<file path="src/rtl/alu_share_arbiter.sv">
// Two-port arbiter sharing one 8-bit ALU. Each 16-bit operation runs as a
// low-byte pass and then a high-byte pass, with the carry chained between them.
module alu_share_arbiter #(
  parameter bit RR_RESET_LAST = 1'b1
) (
  input  logic        IN_clk,
  input  logic        IN_rst,
  input  logic        IN_req0,
  input  logic [3:0]  IN_op0,
  input  logic [15:0] IN_a0,
  input  logic [15:0] IN_b0,
  input  logic        IN_req1,
  input  logic [3:0]  IN_op1,
  input  logic [15:0] IN_a1,
  input  logic [15:0] IN_b1,
  output logic        OUT_ack0,
  output logic        OUT_ack1,
  output logic [15:0] OUT_result,
  output logic        OUT_carry,
  output logic        OUT_zero,
  output logic        OUT_less_than,
  output logic        OUT_busy,
  output logic [1:0]  OUT_grant,
  output logic [7:0]  OUT_data_a,
  output logic [7:0]  OUT_data_b,
  output logic [3:0]  OUT_ALU_OP,
  output logic        OUT_carry_out,
  input  logic [7:0]  IN_S,
  input  logic        IN_carry_in,
  input  logic        IN_zero
);
  typedef enum logic [1:0] {S_IDLE, S_LO, S_HI} state_t;

  localparam logic [3:0] OP_ADD = 4'hA, OP_SUB = 4'hB, OP_CMP = 4'hE;

  state_t      r_state, w_next;
  logic        r_last;
  logic [3:0]  r_op;
  logic [7:0]  r_a_hi, r_b_hi, r_res_lo;
  logic        r_lo_zero;

  logic        w_gnt_vld, w_gnt_port;
  logic [3:0]  w_op;
  logic [15:0] w_a, w_b;

  function automatic logic valid_op(input logic [3:0] op);
    return (op >= 4'hA) && (op <= 4'hE);
  endfunction

  function automatic logic [3:0] alu_op(input logic [3:0] op);
    return valid_op(op) ? op : 4'h0;
  endfunction

  // Under contention the port that was not served last wins.
  always_comb begin
    w_gnt_vld  = IN_req0 | IN_req1;
    w_gnt_port = (IN_req0 & IN_req1) ? ~r_last : IN_req1;
    w_op       = w_gnt_port ? IN_op1 : IN_op0;
    w_a        = w_gnt_port ? IN_a1  : IN_a0;
    w_b        = w_gnt_port ? IN_b1  : IN_b0;
  end

  always_comb begin
    w_next = r_state;
    case (r_state)
      S_IDLE:  if (w_gnt_vld) w_next = S_LO;
      S_LO:    w_next = S_HI;
      S_HI:    w_next = S_IDLE;
      default: w_next = S_IDLE;
    endcase
  end

  always_ff @(posedge IN_clk or posedge IN_rst) begin
    if (IN_rst) r_state <= S_IDLE;
    else        r_state <= w_next;
  end

  always_ff @(posedge IN_clk or posedge IN_rst) begin
    if (IN_rst) begin
      r_last        <= RR_RESET_LAST;
      r_op          <= '0;
      r_a_hi        <= '0;
      r_b_hi        <= '0;
      r_res_lo      <= '0;
      r_lo_zero     <= 1'b0;
      OUT_ack0      <= 1'b0;
      OUT_ack1      <= 1'b0;
      OUT_result    <= '0;
      OUT_carry     <= 1'b0;
      OUT_zero      <= 1'b0;
      OUT_less_than <= 1'b0;
      OUT_busy      <= 1'b0;
      OUT_grant     <= '0;
      OUT_data_a    <= '0;
      OUT_data_b    <= '0;
      OUT_ALU_OP    <= '0;
      OUT_carry_out <= 1'b0;
    end else begin
      OUT_ack0 <= 1'b0;
      OUT_ack1 <= 1'b0;
      case (r_state)
        S_IDLE: begin
          if (w_gnt_vld) begin
            r_op          <= w_op;
            r_a_hi        <= w_a[15:8];
            r_b_hi        <= w_b[15:8];
            r_last        <= w_gnt_port;
            OUT_grant     <= w_gnt_port ? 2'b10 : 2'b01;
            OUT_busy      <= 1'b1;
            OUT_data_a    <= w_a[7:0];
            OUT_data_b    <= w_b[7:0];
            OUT_ALU_OP    <= alu_op(w_op);
            OUT_carry_out <= (w_op == OP_SUB) || (w_op == OP_CMP);
          end else begin
            OUT_data_a    <= '0;
            OUT_data_b    <= '0;
            OUT_ALU_OP    <= '0;
            OUT_carry_out <= 1'b0;
          end
        end
        S_LO: begin
          r_res_lo      <= IN_S;
          r_lo_zero     <= IN_zero;
          OUT_data_a    <= r_a_hi;
          OUT_data_b    <= r_b_hi;
          // Logic ops and invalid opcodes never chain a carry.
          OUT_carry_out <= ((r_op == OP_ADD) || (r_op == OP_SUB) || (r_op == OP_CMP))
                           ? IN_carry_in : 1'b0;
        end
        S_HI: begin
          if (valid_op(r_op)) begin
            OUT_result    <= {IN_S, r_res_lo};
            OUT_carry     <= IN_carry_in;
            OUT_zero      <= r_lo_zero & IN_zero;
            OUT_less_than <= (r_op == OP_CMP) & ~IN_carry_in;
          end else begin
            OUT_result    <= '0;
            OUT_carry     <= 1'b0;
            OUT_zero      <= 1'b1;
            OUT_less_than <= 1'b0;
          end
          OUT_ack0      <= OUT_grant[0];
          OUT_ack1      <= OUT_grant[1];
          OUT_busy      <= 1'b0;
          OUT_grant     <= '0;
          OUT_data_a    <= '0;
          OUT_data_b    <= '0;
          OUT_ALU_OP    <= '0;
          OUT_carry_out <= 1'b0;
        end
        default: ;
      endcase
    end
  end
endmodule

</file>
<file path="config.mk">
export PLATFORM = asap7
export DESIGN_NAME = alu_share_arbiter
export DESIGN_NICKNAME = d
export VERILOG_FILES = /design/src/rtl/alu_share_arbiter.sv
export SDC_FILE = /design/constraint.sdc
export NUM_CORES = 1
export LEC_CHECK = 0
export ABC_AREA = 0
export BUFFER_PORTS_ARGS = -buffer_cell BUFx2_ASAP7_75t_R
export CORE_AREA = 1 1 12.4 12.6
export CORNER = WC
export CTS_CLUSTER_DIAMETER = 50
export DETAILED_ROUTE_END_ITERATION = 12
export DIE_AREA = 0 0 13.4 13.6
export MAX_ROUTING_LAYER = M5
export PLACE_DENSITY = 0.76
export SLEW_MARGIN = 10
export SYNTH_ARGS = -nofsm -noshare
export SYNTH_HDL_FRONTEND = slang
export SYNTH_SLANG_ARGS = --single-unit
</file>
<file path="constraint.sdc">
# times in ps, capacitances in fF
create_clock -name IN_clk -period 745 [get_ports IN_clk]
set_clock_uncertainty 20 [all_clocks]
set_input_delay 111.75 -clock IN_clk [delete_from_list [all_inputs] [get_ports IN_clk]]
set_output_delay 111.75 -clock IN_clk [all_outputs]
set_load 1 [all_outputs]
</file>
==> results.py, run 1 <==
metrics = {
    "sta": {
        "slew-limit-headroom_pct": 23.7,
        "post-route-period-util_pct": 73.0,
        "period_minus_slack_ps": 544,
        "tns_ps": 0,
        "tightest_slew_ps": 244,
        "finalHoldViolCount": 0,
        "max_freq_ghz": 1.84,
        "slew_violations": 0,
        "rsz0062_at_grt": "false",
        "setup_viol": 0,
    },
    "place": {
        "finalWeightedCongestion": 0.605,
        "port_buffers": 130,
        "post_dp_cell_area_sq_um": 70.4,
        "hpwl_um": 976,
    },
    "power": {
        "max-vdd-ir-drop_v": 0.00167,
        "power_density_nw_per_um2": 6360,
        "total_leakage_power_nw": 633,
        "power_frac_seq_pct": 40.7,
        "p_clk_share_pct": 14.2,
        "power.switching_mw": 0.175,
        "sw_frac_of_total_pct": 38.0,
        "internal-power_mw": 0.284,
        "pwr-share-comb_pct": 45.1,
    },
    "setup_path": {
        "startpoint": "r_state[0]$_DFFE_PP0P_",
        "cp.required_ps": 789,
        "regToRegSetupSlack_ps": 201,
        "crit_fanout": 21,
        "reg2reg_to": "r_b_hi[2]$_DFFE_PP0P_",
        "cp_data_arrival_time_ps": 589,
        "start_kind": "flip-flop",
        "endpoint": "r_b_hi[2]$_DFFE_PP0P_",
        "reg2regPathDepth": 4,
        "crit_type": "reg2reg",
        "r2r_start": "r_state[0]$_DFFE_PP0P_",
        "cp-end-kind": "flip-flop",
    },
    "yosys": {
        "syn_area_sq_um": 56.9,
        "synth_cell_types": 34,
        "syn_inst": 366,
        "ys_async_sr_fraction_pct": 100,
        "syn_area_per_cell_sq_um": 0.155,
        "yosysSeqAreaShare_pct": 51.3,
        "yosys_warnings": 1,
        "ys.flop_type": "DFFASRHQNx1",
        "synth_seq_cells": 77,
    },
    "routing": {
        "final_antenna_net_count": 0,
        "first_pass_iters": 3,
        "wl_per_cell_um": 1.91,
        "drt_iter0_drc": 91,
        "drc": 0,
        "vias_per_cell": 6.47,
        "drt_wl_total_um": 1260,
        "num_vias": 4242,
    },
    "clock_network": {
        "ctsRootBufferMaster": "BUFx4",
        "post_cts.repair.setup_buffers": 0,
        "cts_made_buffers": 9,
        "h-tree-depth": 3,
        "clock_latency_ps": 91,
        "tritoncts": "done",
        "cts_resized": 0,
        "hold_buffers": 0,
        "clock-sinks": 77,
        "cts_buffer_depth": 2,
        "cts.clk_slew.worst_paths_ps": 37,
    },
    "final_layout": {
        "mostFrequentLayoutCell": "BUFx2",
        "multi_input_area_sq_um": 23.2,
        "final_cell_mix": "BUFx2 (133), DFFASRHQNx1 (77), TIEHIx1 (77)",
        "antenna_cells": 0,
        "final_net_count": 653,
        "fin_area_sq_um": 72.3,
        "n_fill_cell": 672,
        "area_delta_synth_final_pct": 27.0,
        "layout-drive-gt1-share_pct": 33.9,
        "seq_area_sq_um": 29.2,
    },
    "hold_path": {
        "hold_path_class": "in2reg",
        "holdPathStages": 2,
    },
    "die": {
        "initial_core_util_pct": 44.2,
        "rows": 42,
        "ios": 131,
        "dieHeight_um": 13.6,
        "die_w_um": 13.4,
        "core-area_sq_um": 129,
        "dieArea_sq_um": 182,
    },
    "run_status": {
        "status": "complete, no violations",
    },
    "grt": {
        "grtUsageTotal_pct": 11.3,
        "grt-ovfl-total": 0,
        "grt_max_degree": 50,
        "grt_pass1_vias": 4196,
        "grt_pass1_wl_um": 2010,
    },
    "run": {
        "maxCapViolCount": 0,
    },
}
-- power by group through the flow --
stage,sequential [mW],clock (mW),combinational (mW)
after CTS,0.187,0.0661,0.209
after global placement,0.189,0,0.204
after global routing,0.190,0.0694,0.220
after detailed placement,0.190,0,0.208
final,0.187,0.0652,0.207
after floorplan,0.182,0,0.175
-- per-stage QoR --
stage	std cells	total power, mW	setup slack (ps)	hold slack [ps]	util (%)
after floorplan	442	0.356	143	60.1	-
after global placement	640	0.393	218	63.5	54.8
after detailed placement	640	0.397	205	63.7	54.8
after CTS	656	0.462	201	25.9	56.2
after global routing	656	0.479	176	19.7	56.2
final	656	0.460	201	27.8	56.2
-- critical path, cell delays in order (launching register included) --
cell and delay (ps):
DFFASRHQNx1 182, NAND3x2 83, INVx3 84, AND2x2 83
AO221x1 56
-- cell usage after synthesis (9+ instances only) --
| cell type | number | area [sq um] |
|---|---|---|
| AO22x1 | 9 | 1.18 |
| DFFASRHQNx1 | 77 | 29.2 |
| AOI22x1 | 17 | 2.48 |
| OA21x2 | 18 | 1.84 |
| BUFx2 | 11 | 0.802 |
| AO21x1 | 39 | 3.41 |
| NOR2x1 | 20 | 1.75 |
| AO221x1 | 16 | 2.33 |
| NAND2x1 | 46 | 4.02 |
| OAI22x1 | 10 | 1.46 |
| INVx1 | 51 | 2.23 |
-- flip-flops by register name (all words and copies together) (netlist names), 2 cells and up --
register / cells
OUT_data_a: 8
r_res_lo: 8
OUT_grant: 2
OUT_result: 16
r_state: 2
r_op: 4
r_b_hi: 8
OUT_ALU_OP: 4
OUT_data_b: 8
r_a_hi: 8
-- cells by family (layout without fill, tap and decap cells) --
group	Yosys count	in the layout	share of synthesized area, %
AOI/OAI and AO/OA	122	122	25.1
and+or+nand+nor	90	90	15.1
DFF	77	77	51.3
buffers and inverters	74	204	7.89
xor gates and xnor gates	2	2	0.564
other	1	77	0.0769
-- layer usage --
| layer | track usage, % | routed length [um] | vias to the layer above |
|---|---|---|---|
| M1 | - | - | 1563 |
| M2 | 19.3 | 454 | 2284 |
| M3 | 17.1 | 586 | 327 |
| M4 | 3.34 | 147 | 68 |
| M5 | 2.80 | 65 | 0 |
| M6 | - | 0 | 0 |
| M7 | - | 0 | - |
-- how the worst min path moves through the flow --
stage	startpoint	to	slack (ps)
floorplan	OUT_busy$_DFFE_PP0P_	OUT_busy$_DFFE_PP0P_	60
global placement	OUT_data_b[0]$_DFFE_PP0P_	OUT_data_b[0]$_DFFE_PP0P_	63
detailed placement	OUT_data_a[4]$_DFFE_PP0P_	OUT_data_a[4]$_DFFE_PP0P_	64
CTS	IN_S[5]	OUT_result[13]$_DFFE_PP0P_	26
global route	IN_S[6]	OUT_result[14]$_DFFE_PP0P_	20
finish	IN_S[4]	OUT_result[12]$_DFFE_PP0P_	28
-- layout make-up --
| type | instances | share of cell area [%] |
|---|---|---|
| Timing Repair Buffer | 134 | 13.5 |
| Tie cell | 77 | 4.66 |
| Tap cell | 84 | 3.39 |
| Multi-Input combinational cell | 214 | 32.1 |
| Clock inverter | 4 | 0.444 |
| Inverter | 54 | 3.41 |
| Clock buffer | 12 | 2.12 |
| Sequential cell | 77 | 40.4 |
(Power assumes the default switching activity.)
==> run 2: changes to the inputs <==
==> constraint.sdc (replaced) <==
# times in ps, capacitances in fF
create_clock -name IN_clk -period 530 [get_ports IN_clk]
set_clock_uncertainty 20 [all_clocks]
set_input_delay 79.5 -clock IN_clk [delete_from_list [all_inputs] [get_ports IN_clk]]
set_output_delay 79.5 -clock IN_clk [all_outputs]
set_load 1 [all_outputs]
==> run 2 against run 1 <==
  * Clock power is 40% higher
  * Power grew 43%
  * Count of clock-buffer cells in the layout unchanged
  * Flip-flop and latch count is the same
  * Via count increased by 2.8%
  * Die area unchanged
  * Wire length decreased by 0.80%
  * Cell area increased by 4.9%
  * Setup slack got worse by 140 ps
  * First-iteration DRC count rose by 5.5%
  * Sequential share of layout area shrank 1.9 points
  * Critical endpoint is now r_b_hi[1]$_DFFE_PP0P_
  * Largest cell class unchanged
==> results.py, run 2 (same netlist as run 1, synthesis figures left out) <==
metrics = {
    "routing": {
        "wl_m3_um": 597,
        "wl_m2_um": 444,
        "wl_m4_um": 145,
        "drc": 0,
        "wl_per_cell_um": 1.77,
        "num_vias": 4360,
        "first_pass_iters": 4,
        "drt_wl_total_um": 1250,
        "final_antenna_net_count": 0,
        "vias_per_cell": 6.19,
        "drt_iter0_drc": 96,
    },
    "clock_network": {
        "hold_buffers": 30,
        "cts_buffer_depth": 2,
        "post_cts.repair.setup_buffers": 0,
        "clock-sinks": 77,
        "clock_latency_ps": 92,
        "h-tree-depth": 3,
        "cts_made_buffers": 9,
        "cts_resized": 0,
        "tritoncts": "done",
        "ctsRootBufferMaster": "BUFx4",
        "cts.clk_slew.worst_paths_ps": 36,
    },
    "sta": {
        "slew-limit-headroom_pct": 42.4,
        "period_minus_slack_ps": 470,
        "finalHoldViolCount": 0,
        "slew_violations": 0,
        "max_freq_ghz": 2.13,
        "rsz0062_at_grt": "false",
        "tns_ps": 0,
        "post-route-period-util_pct": 88.7,
        "setup_viol": 0,
        "holdWs_ps": 4.43,
        "setup_slack_ps": 60.1,
        "tightest_slew_ps": 184,
    },
    "die": {
        "core-area_sq_um": 129,
        "rows": 42,
        "ios": 131,
        "initial_core_util_pct": 44.2,
        "dieArea_sq_um": 182,
        "die_w_um": 13.4,
        "dieHeight_um": 13.6,
    },
    "final_layout": {
        "regMostFlops": "OUT_result",
        "fin_area_sq_um": 75.8,
        "antenna_cells": 0,
        "mostFrequentLayoutCell": "BUFx2",
        "final_cell_mix": "BUFx2 (179), DFFASRHQNx1 (77), TIEHIx1 (77)",
        "area_delta_synth_final_pct": 33.3,
        "finalNonFillerCells": 704,
        "largest_reg_flops": 16,
        "layout-drive-gt1-share_pct": 39.0,
        "final_net_count": 701,
    },
    "place": {
        "post_dp_cell_area_sq_um": 71.0,
        "port_buffers": 130,
        "place_inst": 647,
        "hpwl_um": 966,
        "place_ws_ps": 72.4,
        "finalWeightedCongestion": 0.591,
    },
    "hold_path": {
        "hold_path_class": "in2async",
    },
    "grt": {
        "grt_max_degree": 41,
        "grt-ovfl-total": 0,
        "grt_pass1_wl_um": 1990,
        "grt_pass1_vias": 4166,
        "grtUsageTotal_pct": 11.3,
    },
    "run_status": {
        "status": "complete, no violations",
    },
    "setup_path": {
        "crit_type": "reg2reg",
        "cp_data_arrival_time_ps": 515,
        "cp.required_ps": 575,
        "slowest_stage": "DFFASRHQNx1",
        "crit_chain": "NAND3x2 > INVx3 > AND2x2 > AO221x1 > BUFx2",
        "path_buf_inv": 2,
        "path_delay_family": "flip-flops",
        "crit_fanout": 21,
        "max_stage_delay_ps": 161,
        "cp-end-kind": "flip-flop",
        "start_kind": "flip-flop",
    },
    "power": {
        "max-vdd-ir-drop_v": 0.00255,
        "total_leakage_power_nw": 682,
        "power_density_nw_per_um2": 8660,
    },
    "run": {
        "maxCapViolCount": 0,
    },
}
[run 2: cell count changes in the layout (fill, tap and decap cells not counted), sizes merged]
cell	previous run	this run
BUF	146	194
[run 2: through the flow]
stage | total power, mW | util (%)
finish | 0.656 | 59.0
global route | 0.684 | 59.0
CTS | 0.657 | 58.3
detailed placement | 0.560 | 55.2
global placement | 0.555 | 55.2
floorplan | 0.501 | -
[run 2: final timing paths]
path                                          from                        end  slack (ps)  cells after the start
setup / recovery            r_state[1]$_DFFE_PP0P_      r_b_hi[1]$_DFFE_PP0P_          60                      5
hold / removal                              IN_rst  OUT_data_b[6]$_DFFE_PP0P_           4                      2
setup reg to reg            r_state[1]$_DFFE_PP0P_      r_b_hi[1]$_DFFE_PP0P_          60                      5
hold reg to reg            r_res_lo[5]$_DFFE_PP0P_  OUT_result[5]$_DFFE_PP0P_          62                      1
max in group asynchronous                   IN_rst  OUT_data_a[3]$_DFFE_PP0P_         334                      3
min in group IN_clk                        IN_zero       OUT_zero$_DFFE_PP0P_          21                      3
[run 2: power breakdown]
part	internal (mW)	switching [mW]
combinational	0.150	0.153
clock	0.0441	0.0473
sequential	0.214	0.0468
total	0.408	0.247
[run 2: cell type report]
| class | instances | area, sq um |
|---|---|---|
| clock buffers | 12 | 1.50 |
| clock inverters | 4 | 0.335 |
| fillers | 616 | 52.8 |
| inverters | 54 | 2.46 |
| multi-input cells | 214 | 23.2 |
| flip-flops and latches | 77 | 29.2 |
| well taps | 84 | 2.45 |
| tie cells | 77 | 3.37 |
| repair buffers | 182 | 13.3 |
[run 2: per-layer routing]
metal  vias up  global-route usage, %  share of wire, %
M3         313                   17.3                48
M6           0                      -                 0
M7           -                      -                 0
M5           0                   2.85               4.6
M2        2324                   18.9                36
M4          64                   3.41                12
M1        1659                      -                 -
==> run 3: changes to the inputs <==
--- a/config.mk
+++ b/config.mk
@@ -14,6 +14,7 @@
 export DIE_AREA = 0 0 13.4 13.6
 export MAX_ROUTING_LAYER = M5
 export PLACE_DENSITY = 0.76
+export RECOVER_POWER = 50
 export SLEW_MARGIN = 10
 export SYNTH_ARGS = -nofsm -noshare
 export SYNTH_HDL_FRONTEND = slang
==> run 3 against run 2 <==
  * The flow now finishes with violations (slew limit)
  * Setup slack better by 0.056 ps
  * Cell area shrank 0.12%
  * Flip-flop and latch count is the same
  * Worst hold slack improved by 17 ps
  * First-iteration DRC count did not move
==> results.py, run 3 (same netlist as run 1, synthesis figures left out) <==
metrics = {
    "hold_path": {
        "holdPathStages": 3,
        "hold_path_class": "in2reg",
    },
    "routing": {
        "first_pass_iters": 4,
        "drc": 0,
        "wl_per_cell_um": 1.77,
        "drt_wl_total_um": 1240,
        "final_antenna_net_count": 0,
        "drt_iter0_drc": 96,
        "num_vias": 4358,
        "vias_per_cell": 6.19,
    },
    "clock_network": {
        "cts.clk_slew.worst_paths_ps": 36,
        "clock-sinks": 77,
        "cts_resized": 0,
        "ctsRootBufferMaster": "BUFx4",
        "cts_made_buffers": 9,
        "tritoncts": "done",
        "cts_buffer_depth": 2,
        "clock_latency_ps": 92,
        "h-tree-depth": 3,
    },
    "place": {
        "place_inst": 647,
        "hpwl_um": 966,
        "place_ws_ps": 72.4,
        "post_dp_cell_area_sq_um": 71.0,
        "port_buffers": 130,
        "finalWeightedCongestion": 0.591,
    },
    "sta": {
        "finalHoldViolCount": 0,
        "max_freq_ghz": 2.13,
        "tns_ps": 0,
        "tightest_slew_ps": 517,
        "setup_slack_ps": 60.1,
        "slew-limit-headroom_pct": -61.6,
        "setup_viol": 0,
        "period_minus_slack_ps": 470,
        "post-route-period-util_pct": 88.7,
        "holdWs_ps": 21.1,
        "slew_violations": 41,
        "rsz0062_at_grt": "false",
    },
    "final_layout": {
        "final_net_count": 701,
        "n_fill_cell": 618,
        "regMostFlops": "OUT_result",
        "fin_area_sq_um": 75.7,
        "layout-drive-gt1-share_pct": 38.9,
        "finalNonFillerCells": 704,
        "largest_reg_flops": 16,
        "area_delta_synth_final_pct": 33.1,
        "fin_util_pct": 58.9,
        "antenna_cells": 0,
        "mostFrequentLayoutCell": "BUFx2",
        "final_cell_mix": "BUFx2 (181), DFFASRHQNx1 (77), TIEHIx1 (77)",
    },
    "setup_path": {
        "start_kind": "flip-flop",
        "max_stage_delay_ps": 161,
        "cp.required_ps": 575,
        "reg2regPathDepth": 5,
        "crit_chain": "NAND3x2 > INVx3 > AND2x2 > AO221x1 > BUFx2",
        "slowest_stage": "DFFASRHQNx1",
        "crit_fanout": 21,
        "cp-end-kind": "flip-flop",
        "cp_data_arrival_time_ps": 515,
        "path_buf_inv": 2,
        "path_delay_family": "flip-flops",
        "critical_path_depth": 5,
        "crit_type": "reg2reg",
    },
    "die": {
        "core-area_sq_um": 129,
        "dieHeight_um": 13.6,
        "initial_core_util_pct": 44.2,
        "die_w_um": 13.4,
        "dieArea_sq_um": 182,
        "ios": 131,
        "rows": 42,
    },
    "grt": {
        "grt_pass1_vias": 4166,
        "grtUsageTotal_pct": 11.3,
        "grt-ovfl-total": 0,
        "grt_pass1_wl_um": 1990,
        "grt_max_degree": 41,
    },
    "run": {
        "maxCapViolCount": 0,
    },
    "run_status": {
        "status": "complete, but fails checks",
        "violations": "slew limit",
    },
    "power": {
        "p_total_mw": 0.656,
        "power_density_nw_per_um2": 8670,
        "total_leakage_power_nw": 679,
        "max-vdd-ir-drop_v": 0.00255,
    },
}
run 3: worst paths after layout:
kind                                    startpoint                   endpoint  slack [ps]
max reg2reg                 r_state[1]$_DFFE_PP0P_      r_b_hi[1]$_DFFE_PP0P_          60
max                         r_state[1]$_DFFE_PP0P_      r_b_hi[1]$_DFFE_PP0P_          60
max in group asynchronous                   IN_rst  OUT_data_a[3]$_DFFE_PP0P_         132
min reg2reg                r_res_lo[5]$_DFFE_PP0P_  OUT_result[5]$_DFFE_PP0P_          62
min                                        IN_zero       OUT_zero$_DFFE_PP0P_          21
min in group asynchronous                   IN_rst  OUT_data_b[6]$_DFFE_PP0P_         105
run 3: area by class of cell:
class / instances / area [sq um] / share of cell area (%)
Tap cell: 84 / 2.45 / 3.23
Tie cell: 77 / 3.37 / 4.45
Timing Repair Buffer: 182 / 13.3 / 17.5
Clock inverter: 4 / 0.335 / 0.443
Multi-Input combinational cell: 214 / 23.2 / 30.6
Sequential cell: 77 / 29.2 / 38.5
Clock buffer: 12 / 1.50 / 1.98
Inverter: 54 / 2.43 / 3.22
run 3: timing repair:
action / 4_1_cts / 5_1_grt
hold endpoints to repair: 32 / 11
endpoints found under the setup margin: 0 / 0
hold buffers: 30 / 11
setup buffers: 0 / 0
run 3: per-layer routing:
metal  wire length, um  track usage (%)  vias up
M7                   0                -        -
M6                   0                -        0
M5                  57             2.85        0
M4                 145             3.41       64
M3                 596             17.3      313
M2                 444             18.9     2322
M1                   -                -     1659
run 3: tightest hold or removal path: stages:
cell and delay, ps:
BUFx2 26, AO21x1 31, OA21x2 24
run 3: power breakdown:
part	switching, mW	total (mW)	internal, mW
logic	0.153	0.303	0.150
registers	0.0468	0.262	0.215
clock network	0.0473	0.0914	0.0441
total	0.247	0.656	0.408
